==> src/rtl/sevenseg_scan_if.sv <==
// Register-bank to scan-driver bundle: decoded segment patterns and enables in,
// anode/cathode pins and frame tick out.
interface sevenseg_scan_if #(
   parameter int DIGITS = 8
);
   logic [7*DIGITS-1:0] sevenseg;
   logic [DIGITS-1:0]   digit_en;
   logic [6:0]          seg_n;
   logic [DIGITS-1:0]   an_n;
   logic                frame_tick;

   modport master (
      output sevenseg, digit_en,
      input  seg_n, an_n, frame_tick
   );

   modport slave (
      input  sevenseg, digit_en,
      output seg_n, an_n, frame_tick
   );
endinterface

==> src/rtl/sevenseg_scan.sv <==
// Common-anode seven-segment scan driver; outputs lag (idx, cnt, inputs) by 1 clk, never stalls.
// Define SEVENSEG_SCAN_BLANK_EN to blank the first BLANK_CLKS cycles of each slot (anti-ghosting).
module sevenseg_scan #(
   parameter int DIGITS         = 8,
   parameter int CLKS_PER_DIGIT = 50000,
   parameter int BLANK_CLKS     = 500
) (
   input  logic           clk,
   input  logic           rst_n,
   sevenseg_scan_if.slave scan_if
);
   localparam int CW = $clog2(CLKS_PER_DIGIT);
   localparam int IW = $clog2(DIGITS);
   localparam logic [CW-1:0] CNT_LAST = CW'(CLKS_PER_DIGIT - 1);
   localparam logic [IW-1:0] IDX_LAST = IW'(DIGITS - 1);

   if (DIGITS < 2 || CLKS_PER_DIGIT < 2) begin : g_bad_size
      $error("sevenseg_scan: DIGITS and CLKS_PER_DIGIT must be >= 2");
   end

   logic [CW-1:0]     cnt_q, cnt_d;
   logic [IW-1:0]     idx_q, idx_d;
   logic              wrap_q, wrap_d;
   logic              tick_q, tick_d;
   logic [DIGITS-1:0] an_q, an_d;
   logic [6:0]        seg_q, seg_d;
   logic [DIGITS-1:0] onehot;
   logic              blank;

`ifdef SEVENSEG_SCAN_BLANK_EN
   localparam logic [CW-1:0] BLANK_CNT = CW'(BLANK_CLKS);

   if (BLANK_CLKS < 1 || BLANK_CLKS >= CLKS_PER_DIGIT) begin : g_bad_blank
      $error("sevenseg_scan: BLANK_CLKS must lie in 1..CLKS_PER_DIGIT-1");
   end

   assign blank = (cnt_q < BLANK_CNT);
`else
   if (BLANK_CLKS < 0) begin : g_bad_blank
      $error("sevenseg_scan: BLANK_CLKS must not be negative");
   end

   assign blank = 1'b0;
`endif

   always_comb begin
      cnt_d  = cnt_q + 1'b1;
      idx_d  = idx_q;
      wrap_d = 1'b0;
      if (cnt_q == CNT_LAST) begin
         cnt_d = '0;
         if (idx_q == IDX_LAST) begin
            idx_d  = '0;
            wrap_d = 1'b1;
         end else begin
            idx_d = idx_q + 1'b1;
         end
      end

      // The tick lands one cycle after the wrap so it lines up with digit 0 on the pins.
      tick_d = wrap_q;

      onehot        = '0;
      onehot[idx_q] = 1'b1;
      an_d          = '1;
      seg_d         = 7'h7F;
      if (!blank && scan_if.digit_en[idx_q]) begin
         an_d  = ~onehot;
         seg_d = scan_if.sevenseg[7*idx_q +: 7];
      end
   end

   always_ff @(posedge clk or negedge rst_n) begin
      if (!rst_n) begin
         cnt_q  <= '0;
         idx_q  <= '0;
         wrap_q <= 1'b0;
         tick_q <= 1'b0;
         an_q   <= '1;
         seg_q  <= 7'h7F;
      end else begin
         cnt_q  <= cnt_d;
         idx_q  <= idx_d;
         wrap_q <= wrap_d;
         tick_q <= tick_d;
         an_q   <= an_d;
         seg_q  <= seg_d;
      end
   end

   assign scan_if.an_n       = an_q;
   assign scan_if.seg_n      = seg_q;
   assign scan_if.frame_tick = tick_q;
endmodule

==> src/flat_wrapper.sv <==
// flat-port wrapper written by rule: the top's interface ports become plain ports
module sevenseg_scan_flat 
#(
   parameter int DIGITS         = 8,
   parameter int CLKS_PER_DIGIT = 50000,
   parameter int BLANK_CLKS     = 500
)
  (clk, rst_n, scan_if_sevenseg, scan_if_digit_en, scan_if_seg_n, scan_if_an_n, scan_if_frame_tick);
  sevenseg_scan_if #(.DIGITS(DIGITS)) scan_if_i ();
  input  logic clk;
  input  logic rst_n;
  input wire logic [$bits(scan_if_i.sevenseg)-1:0] scan_if_sevenseg;
  input wire logic [$bits(scan_if_i.digit_en)-1:0] scan_if_digit_en;
  output wire logic [$bits(scan_if_i.seg_n)-1:0] scan_if_seg_n;
  output wire logic [$bits(scan_if_i.an_n)-1:0] scan_if_an_n;
  output wire logic [$bits(scan_if_i.frame_tick)-1:0] scan_if_frame_tick;
  assign scan_if_i.sevenseg = scan_if_sevenseg;
  assign scan_if_i.digit_en = scan_if_digit_en;
  assign scan_if_seg_n = scan_if_i.seg_n;
  assign scan_if_an_n = scan_if_i.an_n;
  assign scan_if_frame_tick = scan_if_i.frame_tick;
  sevenseg_scan #(.DIGITS(DIGITS), .CLKS_PER_DIGIT(CLKS_PER_DIGIT), .BLANK_CLKS(BLANK_CLKS)) u_core (.clk(clk), .rst_n(rst_n), .scan_if(scan_if_i));
endmodule
==> config.mk <==
export PLATFORM = asap7
export DESIGN_NAME = sevenseg_scan_flat
export DESIGN_NICKNAME = d
export VERILOG_FILES = /design/src/rtl/sevenseg_scan_if.sv /design/src/rtl/sevenseg_scan.sv /design/src/flat_wrapper.sv
export SDC_FILE = /design/constraint.sdc
export NUM_CORES = 1
export LEC_CHECK = 0
export ABC_AREA = 1
export BUFFER_PORTS_ARGS = -buffer_cell BUFx2_ASAP7_75t_R
export CELL_PAD_IN_SITES_DETAIL_PLACEMENT = 0
export CELL_PAD_IN_SITES_GLOBAL_PLACEMENT = 2
export CORE_UTILIZATION = 37
export CORNER = TC
export CTS_CLUSTER_SIZE = 8
export DETAILED_ROUTE_END_ITERATION = 10
export PLACE_DENSITY = 0.87
export SYNTH_ARGS = -nofsm -noshare
export SYNTH_HDL_FRONTEND = slang
export SYNTH_SLANG_ARGS = --single-unit
==> constraint.sdc <==
# times in ps, capacitances in fF
create_clock -name clk -period 380 [get_ports clk]
set_input_delay 76 -clock clk [delete_from_list [all_inputs] [get_ports clk]]
set_output_delay 76 -clock clk [all_outputs]
set_load 1 [all_outputs]
Yosys cells after proc, flatten, opt, wreduce, memory -nomap -nowiden
Index checks and enable logic that the tools add are counted.

operators by class
  $lt $le $gt $ge = 2
  bitwise logic cells = 1
  add/sub/neg operators = 2
  equal/unequal tests = 2
  reduce and logical (&&, ||, !) cells = 1
  mux-type cells = 10
  shifts and indexed selects = 1
  multiply operators = 1

operator list
  operator                                                                              number
  56-bit by 7-bit indexed part select with 7-bit output                                 1
  16-bit by 1-bit adder with 16-bit output (second input constant)                      1
  16-bit equality test (second input constant)                                          1
  16-bit two-way mux                                                                    1
  8-bit two-way mux                                                                     1
  8-bit NOT                                                                             1
  7-bit two-way mux                                                                     1
  3-bit by 3-bit multiplier with 6-bit output (first input constant)                    1
  3-bit by 4-bit less-than comparator with 1-bit output (second input constant)         1
  1-bit two-way mux                                                                     4
  3-bit by 1-bit adder with 3-bit output (second input constant)                        1
  1-bit binary-select mux with 3-bit select                                             1
  1-bit demux with 3-bit select                                                         1
  3-bit equality test (second input constant)                                           1
  3-bit by 1-bit greater-or-equal comparator with 1-bit output (second input constant)  1
  3-bit two-way mux                                                                     1
  1-bit logical AND                                                                     1

storage, ports and cells
  register bits = 36
  output and inout port bits = 16
  input port bits = 66

Longest topological paths before layout
Gate-level depths: netlist of run 1.

  depth after elaboration = 6
  mapped depth = 8

Least setup slack after synthesis of run 1
OpenSTA, ideal clock, no wires.

  path type = reg-to-reg
  from = register u_core.idx_q[0]
  to = register u_core.seg_q[2], in the netlist u_core.scan_if.seg_n[2]
  data arrival time = 194.1 ps
  cell stages (with the launch flop) = 9
  data required time = 351.8 ps
  library setup time = 28.2 ps
  clock period less this slack = 222.4 ps
  path buffers = 3
  path slack = 157.6 ps
  cells stage by stage = DFFASRHQNx1 > BUFx12f > BUFx6f > BUFx12f > AOI21x1 > NAND2x1 > AOI21x1 > NOR2x1 > NAND2x1

on the way
  word-level cells in the longest chain between the ends = 3
  elaborated cells between the ends (all ways) = 5
  those cells by class = mul: 1; shift: 1; mux: 3

RTL lines
  item                                                                                                      line                                      source
  from (decl)                                                                                               sevenseg_scan.sv:22                       logic [IW-1:0] idx_q, idx_d;
  from (signal assigned)                                                                                    sevenseg_scan.sv:83                       idx_q <= idx_d;
  3-bit by 3-bit multiplier with 6-bit output or 1-bit binary-select mux with 3-bit select (tied branches)  sevenseg_scan.sv:69, sevenseg_scan.sv:67
  56-bit by 7-bit indexed part select with 7-bit output or 1-bit two-way mux (tied branches)                sevenseg_scan.sv:69, sevenseg_scan.sv:67
  7-bit two-way mux (*)                                                                                     sevenseg_scan.sv:67                       if (!blank && scan_if.digit_en[idx_q]) begin
  via u_core.seg_d[2]                                                                                       sevenseg_scan.sv:26                       logic [6:0] seg_q, seg_d;
  to (signal assigned)                                                                                      sevenseg_scan.sv:87                       seg_q <= seg_d;
  to (decl)                                                                                                 sevenseg_scan.sv:26

Mark *: on every way through the listed nets, which the timed path passes. The rest lies on a longest branch. The select of a mux whose other input is x is not followed.
A chain may end at the register's enable or synchronous reset.

Final worst setup path of run 1
  from = register u_core.idx_q[0]
  to = register u_core.seg_q[3], in the netlist u_core.scan_if.seg_n[3]

The elaborated chain is that of the path after synthesis.

==> metrics, run 1 <==
Routed WL=782 um; vias in the first global route=2935; CTS tree=built; VDD IR max=2.40 mV; Area contributors post-synth=DFFASRHQNx1, NOR2x1, NAND2x1; critical path peak fanout=40; Yosys warnings=1; Finished Layout Cells=543; CP startpoint kind=flop; TNS Setup=0 ps; status=finished clean; worst skew pair latency=55 ps; Post-Route Utilization=45.8%; postcts setup bufs=0; clk buf depth=2; Final WS setup=99.7 ps; Die X=12.8 um; clock root buffer master=BUFx4; Setup crit end kind=flop; Final Setup Violations=0; Final nets=530; DRC viols=0; All-Layer GR Usage=6.30%; IO buf count=81; Yosys top cell area share=31.8%; LEAKAGE=38.8 nW; count leader, synth=INVx1; Hold Path Sink=u_core.scan_if.an_n[7]; DP Wirelength=652 um; 1st-iter DRT viols=51; # Max-Cap Violations=0; post-synthesis sequential area ratio=31.8%; clock-pin slew on the worst setup and hold paths=21 ps; Slew Viols, Final=0; Fmax=3570 MHz; drt first pass iters=2; flop2flop setup slack=100 ps; post-synthesis area per instance=0.122 um2; wire per inst=1.44 um; cell depth of the worst flop-to-flop path=6; reg2reg end=u_core.scan_if.seg_n[3]; Via-to-Cell Ratio=5.28; number of placed I/O pins=82; pre-CTS WS=98.5 ps; Arr. time, crit path=319 ps; clock skew=3.28 ps; M4 wire len=75 um; H-tree Lvls=2; launch point of the worst hold path=scan_if_digit_en[7]; starting density of the core=38.0%; hold path depth=2; cts repair resizes=0; largest net degree at the start of global routing=41; GPL Wtd Cong=0.526; Final Hold Vio Count=0; synthesized cell area=43.0 um2; n_diodes=0; Least-Margin Pin Slew=187 ps; ratio of cells with drive above 1 in the final layout=32.0%; WHS=31.3 ps; unrepaired setup endpoints after global routing=false; Syn Inst Count=352; critical path class=flop to flop; Hold WC Path Type=input port to flop; Max-Slew Margin vs Limit=41.6%; DRT M2 WL=319 um; ys flop type=DFFASRHQNx1; TritonCTS Sinks=36; core region area=113 um2; FF+latch count, synth=36; DR WL M3=347 um; Post-synth ARST share=100%; via count=2867; commonest cells in the netlist=INVx1, NOR2x1, NAND2x1; Die Area=163 um2; library cells used by synthesis=28; Layout Area Growth over Synthesis=20.7%; hold_buf cts=0; Row Count=39; Detail Route Antenna Nets=0; R2R Path Start=u_core.idx_q[0]; Yosys top cell by area=DFFASRHQNx1; period utilization=73.8%; required time worst endpoint=419 ps; first-pass GRT wire length=1340 um; GR Overflow Total=0; die height=12.8 um; min Tclk post-route=280 ps; total CTS buffers=5; Placed Cells incl. Taps=535; Pwr Density=3590 mW/mm2
[power by group]
group	switching (mW)	internal [mW]	leakage, nW
Sequential	0.000389	0.0791	6.17
Combinational	0.0172	0.0164	31.7
Clock	0.0356	0.0377	0.972
Total	0.0532	0.133	38.8
[flip-flops by register name, summed over array words and instances, names as in the netlist]
name                       flops
u_core.scan_if.an_n            8
u_core.cnt_q                  16
u_core.tick_d                  1
u_core.scan_if.seg_n           7
u_core.idx_q                   3
u_core.scan_if.frame_tick      1
[through the flow]
| stage | area, um2 | power (mW) |
|---|---|---|
| after floorplan | 44.5 | 0.0987 |
| after global placement | 51.0 | 0.116 |
| after detailed placement | 51.0 | 0.116 |
| after CTS | 51.9 | 0.189 |
| after global routing | 51.9 | 0.195 |
| final | 51.9 | 0.186 |
[cell families (layout without fill, tap and decap cells)]
logic type | count (synthesis) | count (layout) | synth area share, %
and+or+nand+nor | 165 | 165 | 36.1
buffers and inverters | 79 | 157 | 11.6
AOI/OAI and AO/OA | 59 | 59 | 15.9
DFF | 36 | 36 | 31.8
xor gates and xnor gates | 12 | 12 | 4.55
other | 1 | 36 | 0.102
[worst max path at each step]
stage                    start                 endpoint  depth (start not counted)
5_1_grt        u_core.idx_q[2]  u_core.scan_if.seg_n[3]                          5
3_5_place_dp   u_core.idx_q[0]  u_core.scan_if.seg_n[3]                          6
6_report       u_core.idx_q[0]  u_core.scan_if.seg_n[3]                          6
2_1_floorplan  u_core.idx_q[0]  u_core.scan_if.seg_n[2]                          8
4_1_cts        u_core.idx_q[2]  u_core.scan_if.seg_n[1]                          5
3_3_place_gp   u_core.idx_q[0]  u_core.scan_if.seg_n[0]                          6
[metal layers]
| layer | part of all wire [%] | GRT usage (%) |
|---|---|---|
| M2 | 41 | 14.0 |
| M3 | 44 | 11.5 |
| M4 | 9.6 | 3.11 |
| M5 | 4.9 | 2.63 |
| M6 | 0 | 0 |
| M7 | 0 | 0 |
[critical path, cell delays in order, from the launching register on]
cell	delay (ps)
DFFASRHQNx1	106
BUFx6f	51
OR2x2	37
NAND2x1	11
AOI21x1	14
NOR2x1	19
NAND2x1	12
[layout make-up]
| cell class | instances | area, um2 |
|---|---|---|
| tap | 78 | 2.27 |
| sequential | 36 | 13.6 |
| multi-input combinational | 236 | 24.3 |
| timing repair buffer | 85 | 6.31 |
| inverter | 64 | 2.95 |
| fill | 665 | 61.3 |
| clock buffer | 8 | 0.831 |
| tie | 36 | 1.57 |
[cell usage in the layout, fill, tap and decap left out, types with 2 or more instances in the layout]
cell / count
BUFx4: 5
NAND2x2: 5
NOR2x1: 55
AND3x1: 2
XOR2x1: 2
OAI21x1: 20
OR3x1: 2
BUFx2: 83
AOI21x1: 37
OR2x2: 14
XNOR2x2: 2
NAND3x1: 5
NAND2x1: 53
TIEHIx1: 36
INVx1: 62
AO21x1: 2
DFFASRHQNx1: 36
AND2x2: 23
XOR2x2: 8
NOR3x1: 4
BUFx3: 3
Note: power is estimated with default switching activity, not from simulation.
==> inputs of run 2 (changes only) <==
--- a/config.mk
+++ b/config.mk
@@ -9,11 +9,11 @@
 export BUFFER_PORTS_ARGS = -buffer_cell BUFx2_ASAP7_75t_R
 export CELL_PAD_IN_SITES_DETAIL_PLACEMENT = 0
 export CELL_PAD_IN_SITES_GLOBAL_PLACEMENT = 2
-export CORE_UTILIZATION = 37
+export CORE_UTILIZATION = 31
 export CORNER = TC
 export CTS_CLUSTER_SIZE = 8
 export DETAILED_ROUTE_END_ITERATION = 10
-export PLACE_DENSITY = 0.87
+export PLACE_DENSITY = 0.78
 export SYNTH_ARGS = -nofsm -noshare
 export SYNTH_HDL_FRONTEND = slang
 export SYNTH_SLANG_ARGS = --single-unit
==> constraint.sdc (replaced) <==
# times in ps, capacitances in fF
create_clock -name clk -period 230 [get_ports clk]
set_input_delay 46 -clock clk [delete_from_list [all_inputs] [get_ports clk]]
set_output_delay 46 -clock clk [all_outputs]
set_load 1 [all_outputs]
==> metrics, run 2 (same netlist as run 1, synthesis figures left out) <==
CP startpoint kind=flop (unchanged); Final Setup Violations=0 (unchanged); drt first pass iters=3 (was 2); crit-path cells=BUFx6f -> OAI21x1 -> NOR2x1 -> OAI21x1 -> BUFx3 -> INVx3 -> NAND2x1 (was BUFx6f -> OR2x2 -> NAND2x1 -> AOI21x1 -> NOR2x1 -> NAND2x1); Pwr Density=5570 mW/mm2 (was 3590 mW/mm2); Placed Cells incl. Taps=570 (was 535); number of placed I/O pins=82 (unchanged); commonest non-fill, non-tap cell in the layout=BUFx2 (unchanged); number of cells on the critical path=7 (was 6); Slew Viols, Final=0 (unchanged); TritonCTS Sinks=36 (unchanged); DRC viols=0 (unchanged); unrepaired setup endpoints after global routing=true (was false); clk buf depth=2 (unchanged); clock skew=3.64 ps (was 3.28 ps); wire per inst=1.45 um (was 1.44 um); status=finished clean (unchanged); Die X=13.8 um (was 12.8 um); Tot Pwr=0.316 mW (was 0.186 mW); vias in the first global route=3065 (was 2935); first-pass GRT wire length=1430 um (was 1340 um); critical path peak fanout=8 (was 40); H-tree Lvls=2 (unchanged); VDD IR max=2.44 mV (was 2.40 mV); Max stage delay cell, worst path=DFFASRHQNx1 (unchanged); cell depth of the worst flop-to-flop path=7 (was 6); LEAKAGE=49.6 nW (was 38.8 nW); Via-to-Cell Ratio=5.19 (was 5.28); period utilization=98.0% (was 73.8%); required time worst endpoint=268 ps (was 419 ps); Setup crit end kind=flop (unchanged); starting density of the core=31.6% (was 38.0%); # Max-Cap Violations=0 (unchanged); DP Wirelength=725 um (was 652 um); ratio of cells with drive above 1 in the final layout=38.8% (was 32.0%); CP delay by family, top=flip-flops (unchanged); most frequent cells in the layout=BUFx2, INVx1, NOR2x1 (unchanged); n_diodes=0 (unchanged); largest net degree at the start of global routing=27 (was 41); Least-Margin Pin Slew=151 ps (was 187 ps); Arr. time, crit path=264 ps (was 319 ps); GR Overflow Total=0 (unchanged); Fmax=4440 MHz (was 3570 MHz); critical path class=flop to flop (unchanged); min Tclk post-route=225 ps (was 280 ps); GPL Wtd Cong=0.533 (was 0.526); worst skew pair latency=56 ps (was 55 ps); Row Count=43 (was 39); core region area=136 um2 (was 113 um2); Final Hold Vio Count=0 (unchanged); total CTS buffers=5 (unchanged); Finished Layout Cells=594 (was 543); via count=3081 (was 2867); Die Area=190 um2 (was 163 um2); clock root buffer master=BUFx4 (unchanged); Routed WL=862 um (was 782 um); Crit path top cell by count=OAI21x1 (was NAND2x1); Biggest register=u_core.cnt_q (unchanged); Final nets=573 (was 530); Layout Area Growth over Synthesis=32.2% (was 20.7%); 1st-iter DRT viols=39 (was 51); IO buf count=81 (unchanged); Detail Route Antenna Nets=0 (unchanged); Max-Slew Margin vs Limit=52.7% (was 41.6%); Buffers & Inverters on Critical Path=3 (was 1); die height=13.8 um (was 12.8 um); slowest stage delay, CP=68 ps (was 106 ps); clock-pin slew on the worst setup and hold paths=23 ps (was 21 ps); CTS tree=built (unchanged); Hold WC Path Type=input port to async pin (was input port to flop); max reg flops=16 (unchanged); All-Layer GR Usage=5.79% (was 6.30%)
run 2: changes by cell type in the layout (fill, tap and decap cells not counted), sizes merged:
cell / delta
BUF: +41
INV: +1
NAND2: +1
run 2: layout make-up:
class,count,area (um2)
Sequential cell,36,13.6
Clock inverter,1,0.0729
Timing Repair Buffer,127,10.6
Inverter,64,2.97
Tap cell,86,2.51
Tie cell,36,1.57
Fill cell,767,79.2
Clock buffer,7,0.787
Multi-Input combinational cell,237,24.7
run 2: path summary, 6_finish.rpt:
check | endpoint | slack, ps | startpoint
worst max-delay path | u_core.scan_if.an_n[2] | 5 | u_core.idx_q[0]
worst min-delay path | u_core.cnt_q[6] | 12 | rst_n
worst max register to register | u_core.scan_if.an_n[2] | 5 | u_core.idx_q[0]
worst min register to register | u_core.scan_if.frame_tick | 46 | u_core.tick_d
max in group asynchronous | u_core.cnt_q[2] | 136 | rst_n
min in group clk | u_core.scan_if.an_n[7] | 15 | scan_if_digit_en[7]
run 2: timing repair:
action / CTS / global route
hold endpoints to repair: 2 / 0
setup endpoints to repair: 1 / 15
pin swaps: 2 / 8
setup buffers: 0 / 13
gates cloned: 0 / 1
hold buffers: 2 / 0
gates resized for setup: 0 / 8
run 2: per-layer routing:
layer,routed length [um],part of all wire [%],up-vias,GRT usage [%]
M7,0,0,-,0
M6,0,0,0,0
M5,36,4.2,0,2.05
M4,80,9.3,34,2.90
M3,397,46,116,10.9
M2,349,40,1613,12.6
M1,-,-,1318,-
run 2: report_power, final:
group	internal, mW	switching (mW)
logic	0.0289	0.0296
clock network	0.0634	0.0631
registers	0.131	0.000642
total	0.223	0.0934
run 2: stage by stage:
| stage | utilization, % | setup slack (ps) | hold slack (ps) | TNS (ps) | area [um2] |
|---|---|---|---|---|---|
| floorplan | - | 7.61 | 19.3 | 0 | 44.5 |
| global placement | 39.7 | 1.13 | 47.1 | 0 | 54.0 |
| detailed placement | 39.7 | -5.21 | 47.3 | -29.7 | 54.0 |
| CTS | 40.5 | -0.241 | 11.3 | -0.241 | 55.0 |
| global route | 41.8 | -4.17 | 12.8 | -24.9 | 56.8 |
| finish | 41.8 | 4.60 | 12.4 | 0 | 56.8 |
